File: src/rtl/chroma_nl_transform.sv
// Luma-dependent nonlinear chroma transform for one chroma channel.
// Pixels with luma outside the knee window are rescaled; all other pixels bypass in one cycle.
module chroma_nl_transform #(
  parameter int DW        = 8,
  parameter int FRAC      = 8,
  parameter int K_L       = 125,
  parameter int K_H       = 188,
  parameter int Y_MIN     = 16,
  parameter int Y_MAX     = 235,
  parameter int MEAN_BASE = 154,
  parameter int MEAN_LO_D = -10,
  parameter int MEAN_HI_D = 22,
  parameter int WC        = 38,
  parameter int WL        = 20,
  parameter int WH        = 10
) (
  input  logic          clk,
  input  logic          rst,
  input  logic          en,
  input  logic [DW-1:0] in_y,
  input  logic [DW-1:0] in_c,
  input  logic          in_valid,
  output logic          in_ready,
  output logic [DW-1:0] out_c,
  output logic          out_xform,
  output logic          out_valid,
  input  logic          out_ready
);

  localparam int NW = DW + FRAC;
  localparam int CW = $clog2(NW + 1);
  localparam int PW = DW + NW + 3;

  localparam logic [DW-1:0] YMIN_V = DW'(Y_MIN);
  localparam logic [DW-1:0] YMAX_V = DW'(Y_MAX);
  localparam logic [DW-1:0] KL_V   = DW'(K_L);
  localparam logic [DW-1:0] KH_V   = DW'(K_H);

  localparam logic [NW-1:0]        DIVIDEND = NW'(WC) << FRAC;
  localparam logic signed [PW-1:0] HALF_P   = PW'(1) <<< (FRAC - 1);
  localparam logic signed [PW-1:0] BASE_P   = PW'(MEAN_BASE);
  localparam logic signed [PW-1:0] CMAX_P   = PW'((2 ** DW) - 1);

  typedef enum logic [2:0] {IDLE, CALC, DIV, MUL, OUT} state_t;

  state_t                state_q, state_d;
  logic [DW-1:0]         yc_q, yc_d;
  logic [DW-1:0]         c_q, c_d;
  logic signed [DW+1:0]  cbar_q, cbar_d;
  logic [NW-1:0]         w_q, w_d;
  logic [NW-1:0]         rem_q, rem_d;
  logic [NW-1:0]         num_q, num_d;
  logic [CW-1:0]         cnt_q, cnt_d;
  logic [DW-1:0]         oc_q, oc_d;
  logic                  ox_q, ox_d;

  logic [DW-1:0]         yc_in;
  logic                  bypass_in;
  logic                  accept;
  logic signed [31:0]    yc_s;
  logic [NW:0]           trial;
  logic signed [DW+1:0]  d_s;
  logic signed [PW-1:0]  p_s, rnd_s, r_s, v_s;
  logic [DW-1:0]         mul_c;

  always_comb begin
    if (in_y < YMIN_V)      yc_in = YMIN_V;
    else if (in_y > YMAX_V) yc_in = YMAX_V;
    else                    yc_in = in_y;
    bypass_in = !en || ((yc_in >= KL_V) && (yc_in <= KH_V));
  end

  assign yc_s  = $signed(32'(yc_q));
  assign trial = {rem_q, num_q[NW-1]};

  // Rounded product d*Q, rebased on MEAN_BASE and saturated to the sample range.
  always_comb begin
    d_s   = $signed({2'b00, c_q}) - cbar_q;
    p_s   = PW'(d_s) * $signed({{(PW-NW){1'b0}}, num_q});
    rnd_s = p_s + HALF_P;
    r_s   = rnd_s >>> FRAC;
    v_s   = r_s + BASE_P;
    if (v_s[PW-1])        mul_c = '0;
    else if (v_s > CMAX_P) mul_c = '1;
    else                   mul_c = v_s[DW-1:0];
  end

  always_comb begin
    state_d  = state_q;
    yc_d     = yc_q;
    c_d      = c_q;
    cbar_d   = cbar_q;
    w_d      = w_q;
    rem_d    = rem_q;
    num_d    = num_q;
    cnt_d    = cnt_q;
    oc_d     = oc_q;
    ox_d     = ox_q;
    in_ready = (state_q == IDLE) || ((state_q == OUT) && out_ready);
    accept   = in_valid && in_ready;

    case (state_q)
      CALC: begin
        if (yc_q < KL_V) begin
          cbar_d = (DW+2)'(MEAN_BASE + (MEAN_LO_D * (K_L - yc_s)) / (K_L - Y_MIN));
          w_d    = NW'(WL + ((yc_s - Y_MIN) * (WC - WL)) / (K_L - Y_MIN));
        end else begin
          cbar_d = (DW+2)'(MEAN_BASE + (MEAN_HI_D * (yc_s - K_H)) / (Y_MAX - K_H));
          w_d    = NW'(WH + ((Y_MAX - yc_s) * (WC - WH)) / (Y_MAX - K_H));
        end
        num_d   = DIVIDEND;
        rem_d   = '0;
        cnt_d   = '0;
        state_d = DIV;
      end
      DIV: begin
        // num_q shifts the dividend out and the quotient in; a zero divisor yields all ones.
        if (trial >= {1'b0, w_q}) begin
          rem_d = NW'(trial - {1'b0, w_q});
          num_d = {num_q[NW-2:0], 1'b1};
        end else begin
          rem_d = trial[NW-1:0];
          num_d = {num_q[NW-2:0], 1'b0};
        end
        cnt_d = cnt_q + CW'(1);
        if (cnt_q == CW'(NW - 1)) state_d = MUL;
      end
      MUL: begin
        oc_d    = mul_c;
        ox_d    = 1'b1;
        state_d = OUT;
      end
      OUT: begin
        if (out_ready) state_d = IDLE;
      end
      default: ;
    endcase

    if (accept) begin
      yc_d = yc_in;
      c_d  = in_c;
      if (bypass_in) begin
        oc_d    = in_c;
        ox_d    = 1'b0;
        state_d = OUT;
      end else begin
        state_d = CALC;
      end
    end
  end

  always_ff @(posedge clk) begin
    if (rst) begin
      state_q <= IDLE;
      yc_q    <= '0;
      c_q     <= '0;
      cbar_q  <= '0;
      w_q     <= '0;
      rem_q   <= '0;
      num_q   <= '0;
      cnt_q   <= '0;
      oc_q    <= '0;
      ox_q    <= 1'b0;
    end else begin
      state_q <= state_d;
      yc_q    <= yc_d;
      c_q     <= c_d;
      cbar_q  <= cbar_d;
      w_q     <= w_d;
      rem_q   <= rem_d;
      num_q   <= num_d;
      cnt_q   <= cnt_d;
      oc_q    <= oc_d;
      ox_q    <= ox_d;
    end
  end

  assign out_valid = (state_q == OUT);
  assign out_c     = oc_q;
  assign out_xform = ox_q;

endmodule

File: config.mk
export PLATFORM = asap7
export DESIGN_NAME = chroma_nl_transform
export DESIGN_NICKNAME = d
export VERILOG_FILES = /design/src/rtl/chroma_nl_transform.sv
export SDC_FILE = /design/constraint.sdc
export NUM_CORES = 1
export LEC_CHECK = 0
export BUFFER_PORTS_ARGS = -buffer_cell BUFx2_ASAP7_75t_R
export CAP_MARGIN = 20
export CORE_ASPECT_RATIO = 0.6
export CORE_MARGIN = 2
export CORE_UTILIZATION = 59
export CORNER = BC
export CTS_CLUSTER_DIAMETER = 25
export DETAILED_ROUTE_END_ITERATION = 8
export PLACE_DENSITY = 0.81
export SYNTH_ARGS = -nofsm -noshare
export SYNTH_HDL_FRONTEND = slang
export SYNTH_SLANG_ARGS = --single-unit
File: constraint.sdc
# times in ps, capacitances in fF
create_clock -name clk -period 1010 [get_ports clk]
set_input_delay 0 -clock clk [delete_from_list [all_inputs] [get_ports clk]]
set_output_delay 0 -clock clk [all_outputs]
set_load 2 [all_outputs]
Yosys cells after proc, flatten, opt, wreduce, memory -nomap -nowiden
Cells that the tools add are included.
- word-level logic and storage cells: 78
- output and inout bits: 11
- register bits: 91
- $add $sub $neg: 13
- multiply operators: 5
- mux-type cells: 22
- divide/modulo/power cells: 4
- $lt $le $gt $ge: 7
- reductions and logical operators: 10
- eq/ne operators: 7
- operators by type and width (cell ; number):
    32-bit by 7-bit divider with 32-bit output, second input constant ; 2
    32-bit by 8-bit divider with 32-bit output, second input constant ; 2
    16-bit one-hot mux with 2 select lines ; 2
    8-bit 2-to-1 mux ; 7
    16-bit 2-to-1 mux ; 2
    27-bit by 9-bit adder with 27-bit output, second input constant ; 1
    10-bit by 17-bit multiplier with 27-bit output ; 1
    19-bit by 9-bit adder with 20-bit output, second input constant ; 1
    9-bit by 10-bit adder with 10-bit output, first input constant ; 2
    20-bit by 9-bit > comparator with 1-bit output, second input constant ; 1
    17-bit by 16-bit greater-or-equal comparator with 1-bit output ; 1
    5-bit by 16-bit adder with 16-bit output, first input constant ; 1
    6-bit by 16-bit adder with 16-bit output, first input constant ; 1
    16-bit subtractor ; 1
    5-bit by 9-bit multiplier with 14-bit output, first input constant ; 1
    9-bit by 5-bit multiplier with 14-bit output, second input constant ; 1
    4-bit by 9-bit multiplier with 13-bit output, first input constant ; 1
    9-bit by 4-bit multiplier with 13-bit output, second input constant ; 1
    3-bit 2-to-1 mux ; 4
    3-bit one-hot mux with 4 select lines ; 1
    10-bit 2-to-1 mux ; 1
    5-bit one-hot mux with 2 select lines ; 1
    9-bit by 10-bit subtractor with 10-bit output ; 1
    7-bit by 8-bit subtractor with 9-bit output, first input constant ; 1
    other kinds (23) ; 30

Logic depth before layout (Yosys ltp)
Gate-level depths: netlist of run 1.
- word-level depth: 10
- gate-level depth with buffers: 53

Least setup slack after synthesis of run 1
OpenSTA, ideal clock, no wires.
- path type: register to register
- start: reg cbar_q[0]
- end: reg oc_q[2], in the netlist out_c[2]
- cell stages (with the launch flop): 49
- library setup time: 15.2 ps
- setup slack: -124.5 ps
- arrival time: 1119.3 ps
- data required time: 994.8 ps
- buffers on the path: 1
- cell sequence: DFFHQNx1 INVx1 AND2x2 FAx1 INVx1 FAx1 MAJx2 MAJx2 MAJx2 MAJx2 FAx1 BUFx2 OR2x2 FAx1 FAx1 INVx1 FAx1 FAx1 [... 13 more ...] OA21x2 OA21x2 OA22x2 MAJx2 MAJx2 MAJx2 OR2x2 AO221x1 XNOR2x2 OR2x2 OAI21x1 AO32x1 OA21x2 OR2x2 AO21x1 OA211x2 INVx1 OA211x2
- longest elaborated chain between the ends: 10
- RTL lines (element ; RTL line ; source):
    from (decl) ; 49 ; logic signed [DW+1:0] cbar_q, cbar_d;
    from (signal assigned) ; 168 ; cbar_q <= cbar_d;
    9-bit by 10-bit subtractor with 10-bit output * ; 78 ; d_s = $signed({2'b00, c_q}) - cbar_q;
    10-bit by 17-bit multiplier with 27-bit output * ; 79 ; p_s = PW'(d_s) * $signed({{(PW-NW){1'b0}}, num_q});
    27-bit by 9-bit adder with 27-bit output * ; 80 ; rnd_s = p_s + HALF_P;
    19-bit by 9-bit adder with 20-bit output * ; 82 ; v_s = r_s + BASE_P;
    20-bit by 9-bit > comparator with 1-bit output ; 84 ; else if (v_s > CMAX_P) mul_c = '1;
    8-bit 2-to-1 mux ; 84 ;
    8-bit 2-to-1 mux * ; 83 ; if (v_s[PW-1]) mul_c = '0;
    8-bit 2-to-1 mux * ; 102 ; case (state_q)
    8-bit 2-to-1 mux ; 142 ; if (bypass_in) begin
    8-bit 2-to-1 mux * ; 139 ; if (accept) begin
    to (signal assigned) ; 162 ; oc_q <= '0;
    to (signal assigned) ; 173 ; oc_q <= oc_d;
    to (decl) ; 54 ; logic [DW-1:0] oc_q, oc_d;
Every way passes the cells marked *; elsewhere a longest branch is shown, timed or not.
A chain may end at the register's enable or synchronous reset.

Final worst setup path of run 1
- start: reg cbar_q[0]
- end: reg oc_q[7], in the netlist out_c[7]
The elaborated chain is that of the path after synthesis.

==> results of run 1 <==
## kinds of logic (layout without fill, tap and decap cells)
group	after synthesis	after routing	synth area share (%)
AOI/OAI and AO/OA	544	544	26.0
xor gates and xnor gates	238	238	15.1
adders and majority gates	188	188	13.8
buffers and inverters	403	473	8.53
DFF	81	81	9.35
and+or+nand+nor	751	751	27.3
## how the worst max path moves through the flow
stage / start / endpoint / cells after the start
after global routing: cbar_q[0] / out_c[7] / 51
after detailed placement: cbar_q[0] / out_c[2] / 49
after global placement: cbar_q[0] / out_c[5] / 49
after floorplan: cbar_q[0] / out_c[2] / 48
final: cbar_q[0] / out_c[7] / 51
after CTS: cbar_q[0] / out_c[3] / 51
## tightest hold or removal path, delay by kind of cell
kind                   cells  cell delay [ps]
AO/OA/AOI/OAI              2               23
buffers and inverters      3               35
## metrics by stage
stage          setup TNS [ps]  setup slack [ps]
3_5_place_dp             -535             -72.9
5_1_grt                  -786              -103
3_3_place_gp             -398             -55.7
6_report                 -536             -71.4
4_1_cts                  -418             -58.8
2_1_floorplan            -721              -107
## layout by cell type, fill, tap and decap left out, drive strengths merged, types with 30 or more instances in the layout
master,count
OAI21,46
FA,139
AND3,68
MAJ,49
DFFHQN,81
NOR2,115
AO22,30
OR3,84
OR2,74
INV,288
OA21,103
XOR2,42
OA211,79
BUF,185
XNOR2,196
AND2,169
AOI21,40
AO21,112
NAND2,145
## Yosys cell counts (all sizes together) (30+ instances only)
library cell	n
INV	285
NOR2	115
XNOR2	196
OA21	103
AO22	30
FA	139
AND3	68
DFFHQN	81
AO21	112
NAND2	145
OR3	84
OA211	79
AOI21	40
AND2	169
OR2	74
XOR2	42
OAI21	46
BUF	118
MAJ	49
## state kept, by name, indices dropped and copies added, names as in the netlist, 3 cells and up
| signal | flops |
|---|---|
| c_q | 8 |
| cbar_q | 8 |
| cnt_q | 5 |
| num_q | 16 |
| out_c | 8 |
| rem_q | 16 |
| state_q | 3 |
| w_q | 8 |
| yc_q | 8 |
## layer usage
metal | GRT usage, % | wire [um] | share of wire [%] | up-vias
M1 | - | - | - | 7309
M2 | 27.9 | 2050 | 37 | 11100
M3 | 19.7 | 2570 | 46 | 1725
M4 | 3.21 | 893 | 16 | 83
M5 | 1.11 | 68 | 1.2 | 10
M6 | 0 | 4 | 0.072 | 0
M7 | 0 | 0 | 0 | -
## layout make-up
| cell class | count | area share [%] |
|---|---|---|
| multi-input cells | 1721 | 78.2 |
| inverters | 285 | 4.73 |
| well taps | 146 | 1.60 |
| repair buffers | 172 | 5.41 |
| clock inverters | 3 | 0.110 |
| flip-flops and latches | 81 | 8.90 |
| clock buffers | 13 | 1.04 |
## timing repair
| action | in CTS | in global routing |
|---|---|---|
| gates resized for setup | 0 | 1 |
| setup endpoints to repair | 8 | 8 |
| setup buffers | 7 | 5 |
| hold endpoints to repair | 30 | 5 |
| cloned | 0 | 0 |
| hold buffers | 33 | 4 |
| pin swaps | 11 | 3 |
==> run summary, run 1 <==
Placement Cell Area - 258 um2
Synth Flop Type - DFFHQNx1
R2R Path End - out_c[7]
CP Launch Type - flop
CP peak stage delay - 53 ps
Root Buffer - BUFx8
Setup Viol. Count Final - 8
Post-layout nets - 2,430
WS Path Type - reg2reg
Crit path arrival time - 1116 ps
hold_sp - in_c[3]
multi-input gate area in the final layout - 208 um2
Layout Utilization - 63.6%
Synth top area share - 12.1%
mean post-synth cell area - 0.115 um2
Final Non-Filler Cells - 2,421
Hold Path Stages - 5
reg2reg setup slack - -71 ps
Post-Route WL - 5590 um
drt drc - 0
failing checks - setup timing
Starting Density - 60.6%
CP required - 1045 ps
RSZ-0062 raised after global routing - yes
HP Class - in2reg
Die W - 30.7 um
Post-DRT Antenna Nets - 0
FF+latch area - 23.6 um2
Crit. End Element - flop
Area growth syn-to-layout - 5.00%
WL/cell - 2.31 um
DP HPWL - 4440 um
Row Count - 58
worst r2r path cells - 51
post-route cell area - 265 um2
Num CTS Buffers - 9
share of cells above drive strength 1 - 41.2%
Worst Skew - 3.99 ps
All-Layer GR Usage - 10.6%
Die ar. - 615 um2
Post-Syn Nets - 2,365
Synth cell types - 50
total gr overflow - 0
fin crit period - 1081 ps
DR pass1 iterations - 6
Max-slew headroom - 47.3%
Crit path buffers/inverters - 11
IO Pins - 32
Tcrit/Tclk final - 107%
first-pass GRT wire length - 8920 um
clock sinks - 81
synthesized flop and latch total - 81
die height - 20.0 um
RePlAce Congestion - 0.654
synth warn - 1
placed cell count - 2,356
1st-iter DRT viols - 551
Post-Synthesis Cell Area - 253 um2
number of global-route vias before repair - 18,000
Top delay family on crit path - adder cells
CTS tree - built
largest net degree at the start of global routing - 43
outcome - finished, violations left
via count - 20,200
clock latency on the worst-skew pair - 45 ps
asr flop ratio synth - 0%
filler cell count - 2,088
Hold Vio Cnt, Final - 0
worst hold slack - 1.29 ps
Slew Limit Fails - 0
Via density - 8.35
dominant cell type by area after synthesis - XNOR2x2
crit-path max FO - 3
synth top area cells - XNOR2x2 (12%), FAx1 (11%), DFFHQNx1 (9.3%)
number of max-cap violations - 0
Worst Hold Endpoint - out_c[3]
worst r2r src - cbar_q[0]
core area - 417 um2
cell count after synthesis - 2,205
htree depth - 3
register area share after synthesis - 9.35%
Max Fclk - 925 MHz
Critical-path top delay cell - FAx1
clk buf depth - 2
# diodes - 0
Setup WS post-layout - -71.4 ps
worst-margin pin slew - 169 ps
CP dominant cell by count - FAx1
Port Buf Inserts - 31
Clk pin slew, worst setup/hold paths - 14 ps
Power of run 1 is not shown: default switching activity piles up to over one toggle a cycle in this logic, so the estimate is an artifact.
==> run 2, diff against run 1 <==
--- a/config.mk
+++ b/config.mk
@@ -13,6 +13,7 @@
 export CORNER = BC
 export CTS_CLUSTER_DIAMETER = 25
 export DETAILED_ROUTE_END_ITERATION = 8
+export HOLD_SLACK_MARGIN = 3.0
 export PLACE_DENSITY = 0.81
 export SYNTH_ARGS = -nofsm -noshare
 export SYNTH_HDL_FRONTEND = slang
==> run 2 against run 1 <==
Effect of this change:
- the run still ends with setup timing unresolved
- flip-flop and latch count unchanged
- sequential share of layout area about the same
- critical path depth unchanged
- critical endpoint is now out_c[4]
- largest cell class unchanged
- first-iteration DRC count decreased by 1.8%
- die area unchanged
- wire length decreased by 0.38%
==> run summary, run 2 (synthesized netlist as in run 1, its figures left out) <==
CP required - 1046 ps
R2R Path End - out_c[4]
failing checks - setup timing
Max-slew headroom - 45.4%
IO Pins - 32
via count - 20,300
Post-DRT Antenna Nets - 0
clock latency on the worst-skew pair - 45 ps
Worst Hold Endpoint - yc_q[0]
Starting Density - 60.6%
highest metal used - M6
Row Count - 58
htree depth - 3
worst hold slack - 4.98 ps
All-Layer GR Usage - 10.7%
most frequent cells in the layout - INVx1 (282), XNOR2x2 (191), AND2x2 (168)
M4 routed WL - 907 um
worst r2r path cells - 51
Critical-path top delay cell - FAx1
1st-iter DRT viols - 541
Post-Route WL - 5570 um
fin crit period - 1083 ps
Post-layout nets - 2,434
Via density - 8.36
Clk pin slew, worst setup/hold paths - 14 ps
Layout Utilization - 63.7%
CP dominant cell by count - FAx1
WL/cell - 2.30 um
RePlAce Congestion - 0.654
# diodes - 0
Die W - 30.7 um
Worst Skew - 3.84 ps
largest net degree at the start of global routing - 43
total gr overflow - 0
Crit. End Element - flop
DR pass1 iterations - 4
Routed M2 length - 2040 um
first-pass GRT wire length - 8970 um
WS Path Type - reg2reg
Setup WS post-layout - -72.6 ps
Tcrit/Tclk final - 107%
worst-margin pin slew - 175 ps
share of cells above drive strength 1 - 41.3%
CP peak stage delay - 53 ps
number of global-route vias before repair - 18,100
Setup Viol. Count Final - 8
WL M3 - 2540 um
reg2reg setup slack - -73 ps
Port Buf Inserts - 31
Area growth syn-to-layout - 5.08%
Slew Limit Fails - 0
CP Launch Type - flop
hold_sp - in_y[0]
die height - 20.0 um
crit-path max FO - 3
Top Registers - num_q x16, rem_q x16
filler cell count - 2,088
core area - 417 um2
CTS tree - built
worst r2r src - cbar_q[0]
Hold Vio Cnt, Final - 0
Crit path arrival time - 1119 ps
RSZ-0062 raised after global routing - yes
number of max-cap violations - 0
Max Fclk - 924 MHz
Root Buffer - BUFx8
clock sinks - 81
commonest non-fill, non-tap cell in the layout - INVx1
drt drc - 0
clk buf depth - 2
outcome - finished, violations left
# resized after CTS - 0
DP HPWL - 4440 um
Num CTS Buffers - 9
HP Class - in2reg
Hold Path Stages - 4
Die ar. - 615 um2
run 2: changes by cell type in the layout (fill, tap and decap cells not counted), sizes merged:
| cell | delta |
|---|---|
| BUF | +4 |
run 2: per-stage QoR:
stage	cells	setup WS [ps]	TNS [ps]	cell area [um2]
finish	2425	-72.6	-524	266
global route	2425	-108	-806	266
CTS	2422	-57.5	-412	265
detailed placement	2356	-72.9	-535	258
global placement	2356	-55.7	-398	258
floorplan	2205	-107	-721	253
run 2: repair_timing:
item	4_1_cts	5_1_grt
endpoints found under the setup margin	8	8
hold buffers	43	0
endpoints found under the hold margin	31	0
pin swaps	11	2
setup buffers	7	3
run 2: cell type report:
type                    instances  area, um2  share of cell area, %
multi-input cells            1721        208                   78.2
clock inverters                 3      0.292                  0.110
clock buffers                  13       2.76                   1.04
flip-flops and latches         81       23.6                   8.89
inverters                     285       12.5                   4.72
repair buffers                176       14.6                   5.48
well taps                     146       4.26                   1.60
run 2: how the worst max path moves through the flow:
stage / slack (ps) / start / cells past startpoint / endpoint
global placement: -56 / cbar_q[0] / 49 / out_c[5]
floorplan: -107 / cbar_q[0] / 48 / out_c[2]
global route: -108 / cbar_q[0] / 51 / out_c[4]
finish: -73 / cbar_q[0] / 51 / out_c[4]
detailed placement: -73 / cbar_q[0] / 49 / out_c[2]
CTS: -57 / cbar_q[0] / 51 / out_c[2]
run 2: critical path, delay by kind of cell, from the launching register on:
family                   cells  cell delay [ps]
AND/OR/NAND/NOR              5               94
buffers and inverters       12              169
adder cells (fa/ha/maj)     25              602
XOR/XNOR                     1               23
flip-flops                   1               39
AO/OA/AOI/OAI                8              139
run 2: layer usage:
layer	track usage, %	vias to the layer above
M5	1.11	7
M3	19.9	1771
M7	0	-
M2	27.8	11100
M6	0	0
M4	3.38	91
M1	-	7315
Power of run 2 is left out for the same reason.
==> run 3, diff against run 2 <==
--- a/config.mk
+++ b/config.mk
@@ -5,7 +5,6 @@
 export SDC_FILE = /design/constraint.sdc
 export NUM_CORES = 1
 export LEC_CHECK = 0
-export BUFFER_PORTS_ARGS = -buffer_cell BUFx2_ASAP7_75t_R
 export CAP_MARGIN = 20
 export CORE_ASPECT_RATIO = 0.6
 export CORE_MARGIN = 2
@@ -13,8 +12,10 @@
 export CORNER = BC
 export CTS_CLUSTER_DIAMETER = 25
 export DETAILED_ROUTE_END_ITERATION = 8
+export DONT_BUFFER_PORTS = 1
 export HOLD_SLACK_MARGIN = 3.0
-export PLACE_DENSITY = 0.81
+export PLACE_DENSITY = 0.8
+export REMOVE_ABC_BUFFERS = 1
 export SYNTH_ARGS = -nofsm -noshare
 export SYNTH_HDL_FRONTEND = slang
 export SYNTH_SLANG_ARGS = --single-unit
==> run 3 against run 2 <==
Effect of this change:
- the run still ends with setup timing unresolved
- worst setup slack better by 9.3 ps
- clock-buffer cell count decreased by 3
- register-to-register slack gained 9 ps
- utilization rose by 1.2 points
- largest cell class unchanged
==> run summary, run 3 (synthesized netlist as in run 1, its figures left out) <==
Top Registers - num_q x16, rem_q x16
clock sinks - 81
Starting Density - 60.6%
Critical-path top delay cell - FAx1
Hold Vio Cnt, Final - 0
failing checks - setup timing
CP required - 1047 ps
die height - 20.0 um
core area - 417 um2
Worst Skew - 3.64 ps
RSZ-0062 raised after global routing - yes
HP Class - in2reg
Setup Viol. Count Final - 8
share of cells above drive strength 1 - 43.1%
IO Pins - 32
worst-margin pin slew - 168 ps
Final Non-Filler Cells - 2,488
WL/cell - 2.28 um
Row Count - 58
reg2reg setup slack - -63 ps
number of global-route vias before repair - 18,400
Top delay family on crit path - adder cells
Die W - 30.7 um
CP peak stage delay - 52 ps
clock latency on the worst-skew pair - 45 ps
Via density - 8.21
fin crit period - 1073 ps
Root Buffer - BUFx8
# diodes - 0
Setup WS post-layout - -63.3 ps
htree depth - 3
Port Buf Inserts - 0
Num CTS Buffers - 9
Die ar. - 615 um2
Tcrit/Tclk final - 106%
Crit. End Element - flop
Post-layout nets - 2,497
crit-path max FO - 5
Area growth syn-to-layout - 6.98%
CP dominant cell by count - FAx1
largest net degree at the start of global routing - 50
first-pass GRT wire length - 9150 um
DR pass1 iterations - 4
DP HPWL - 4400 um
Max-slew headroom - 47.4%
All-Layer GR Usage - 11.0%
Post-Route WL - 5680 um
Setup TNS Final - -423 ps
outcome - finished, violations left
clk buf depth - 2
CTS tree - built
Crit path arrival time - 1110 ps
Clk pin slew, worst setup/hold paths - 15 ps
RePlAce Congestion - 0.616
number of max-cap violations - 0
Slew Limit Fails - 0
CP Launch Type - flop
via count - 20,400
Crit path buffers/inverters - 10
placed cell count - 2,329
Post-DRT Antenna Nets - 0
commonest non-fill, non-tap cell in the layout - INVx1
1st-iter DRT viols - 486
total gr overflow - 0
most frequent cells in the layout - INVx1 (281), XNOR2x2 (191), AND2x2 (168)
drt drc - 0
Layout Utilization - 64.8%
Max Fclk - 932 MHz
WS Path Type - reg2reg
## run 3: changes by cell type in the layout (fill, tap and decap cells not counted), sizes merged
| cell | before | now |
|---|---|---|
| BUF | 189 | 249 |
| CKINVDC | 0 | 1 |
| INV | 288 | 290 |
## run 3: worst register-to-register path, delay by kind of cell (launching register included)
kind	cells	stage delay (ps)
AND/OR/NAND/NOR	5	90
adder cells (fa/ha/maj)	23	593
flip-flops	1	39
AO/OA/AOI/OAI	10	184
buffers and inverters	10	136
XOR/XNOR	1	23
## run 3: worst paths after layout
check,start,to,depth (start not counted)
setup / recovery,cbar_q[0],out_c[2],49
hold / removal,rst,out_c[4],5
setup reg to reg,cbar_q[0],out_c[2],49
hold reg to reg,c_q[7],c_q[7],2
## run 3: area by class of cell
type	instances	area, um2
multi-input cells	1721	208
fillers	2014	147
flip-flops and latches	81	23.6
repair buffers	239	19.5
inverters	285	12.6
well taps	146	4.26
clock buffers	10	1.81
clock inverters	6	0.904
## run 3: layer usage
layer / GRT usage [%] / up-vias / share of wire [%] / routed length (um)
M7: 0 / - / 0 / 0
M6: 0 / 0 / 0.035 / 2
M5: 1.34 / 4 / 1.6 / 92
M4: 3.63 / 97 / 16 / 918
M3: 20.8 / 1608 / 47 / 2640
M2: 27.7 / 11300 / 36 / 2030
M1: - / 7439 / - / -
## run 3: through the flow
| stage | instance area (um2) | hold slack [ps] | setup slack (ps) |
|---|---|---|---|
| 2_1_floorplan | 244 | -5.27 | -341 |
| 3_3_place_gp | 257 | -0.362 | -69.3 |
| 3_5_place_dp | 257 | 0.647 | -83.3 |
| 4_1_cts | 270 | 3.14 | -75.6 |
| 5_1_grt | 270 | 4.47 | -97.6 |
| 6_report | 270 | 4.86 | -63.3 |
## run 3: timing repair
action / in CTS / in global routing
hold endpoints to repair: 38 / 0
pin swaps: 26 / 27
setup endpoints to repair: 8 / 11
setup buffers: 8 / 5
hold buffers: 130 / 0
resized for setup: 3 / 6
Power of run 3 is left out for the same reason.
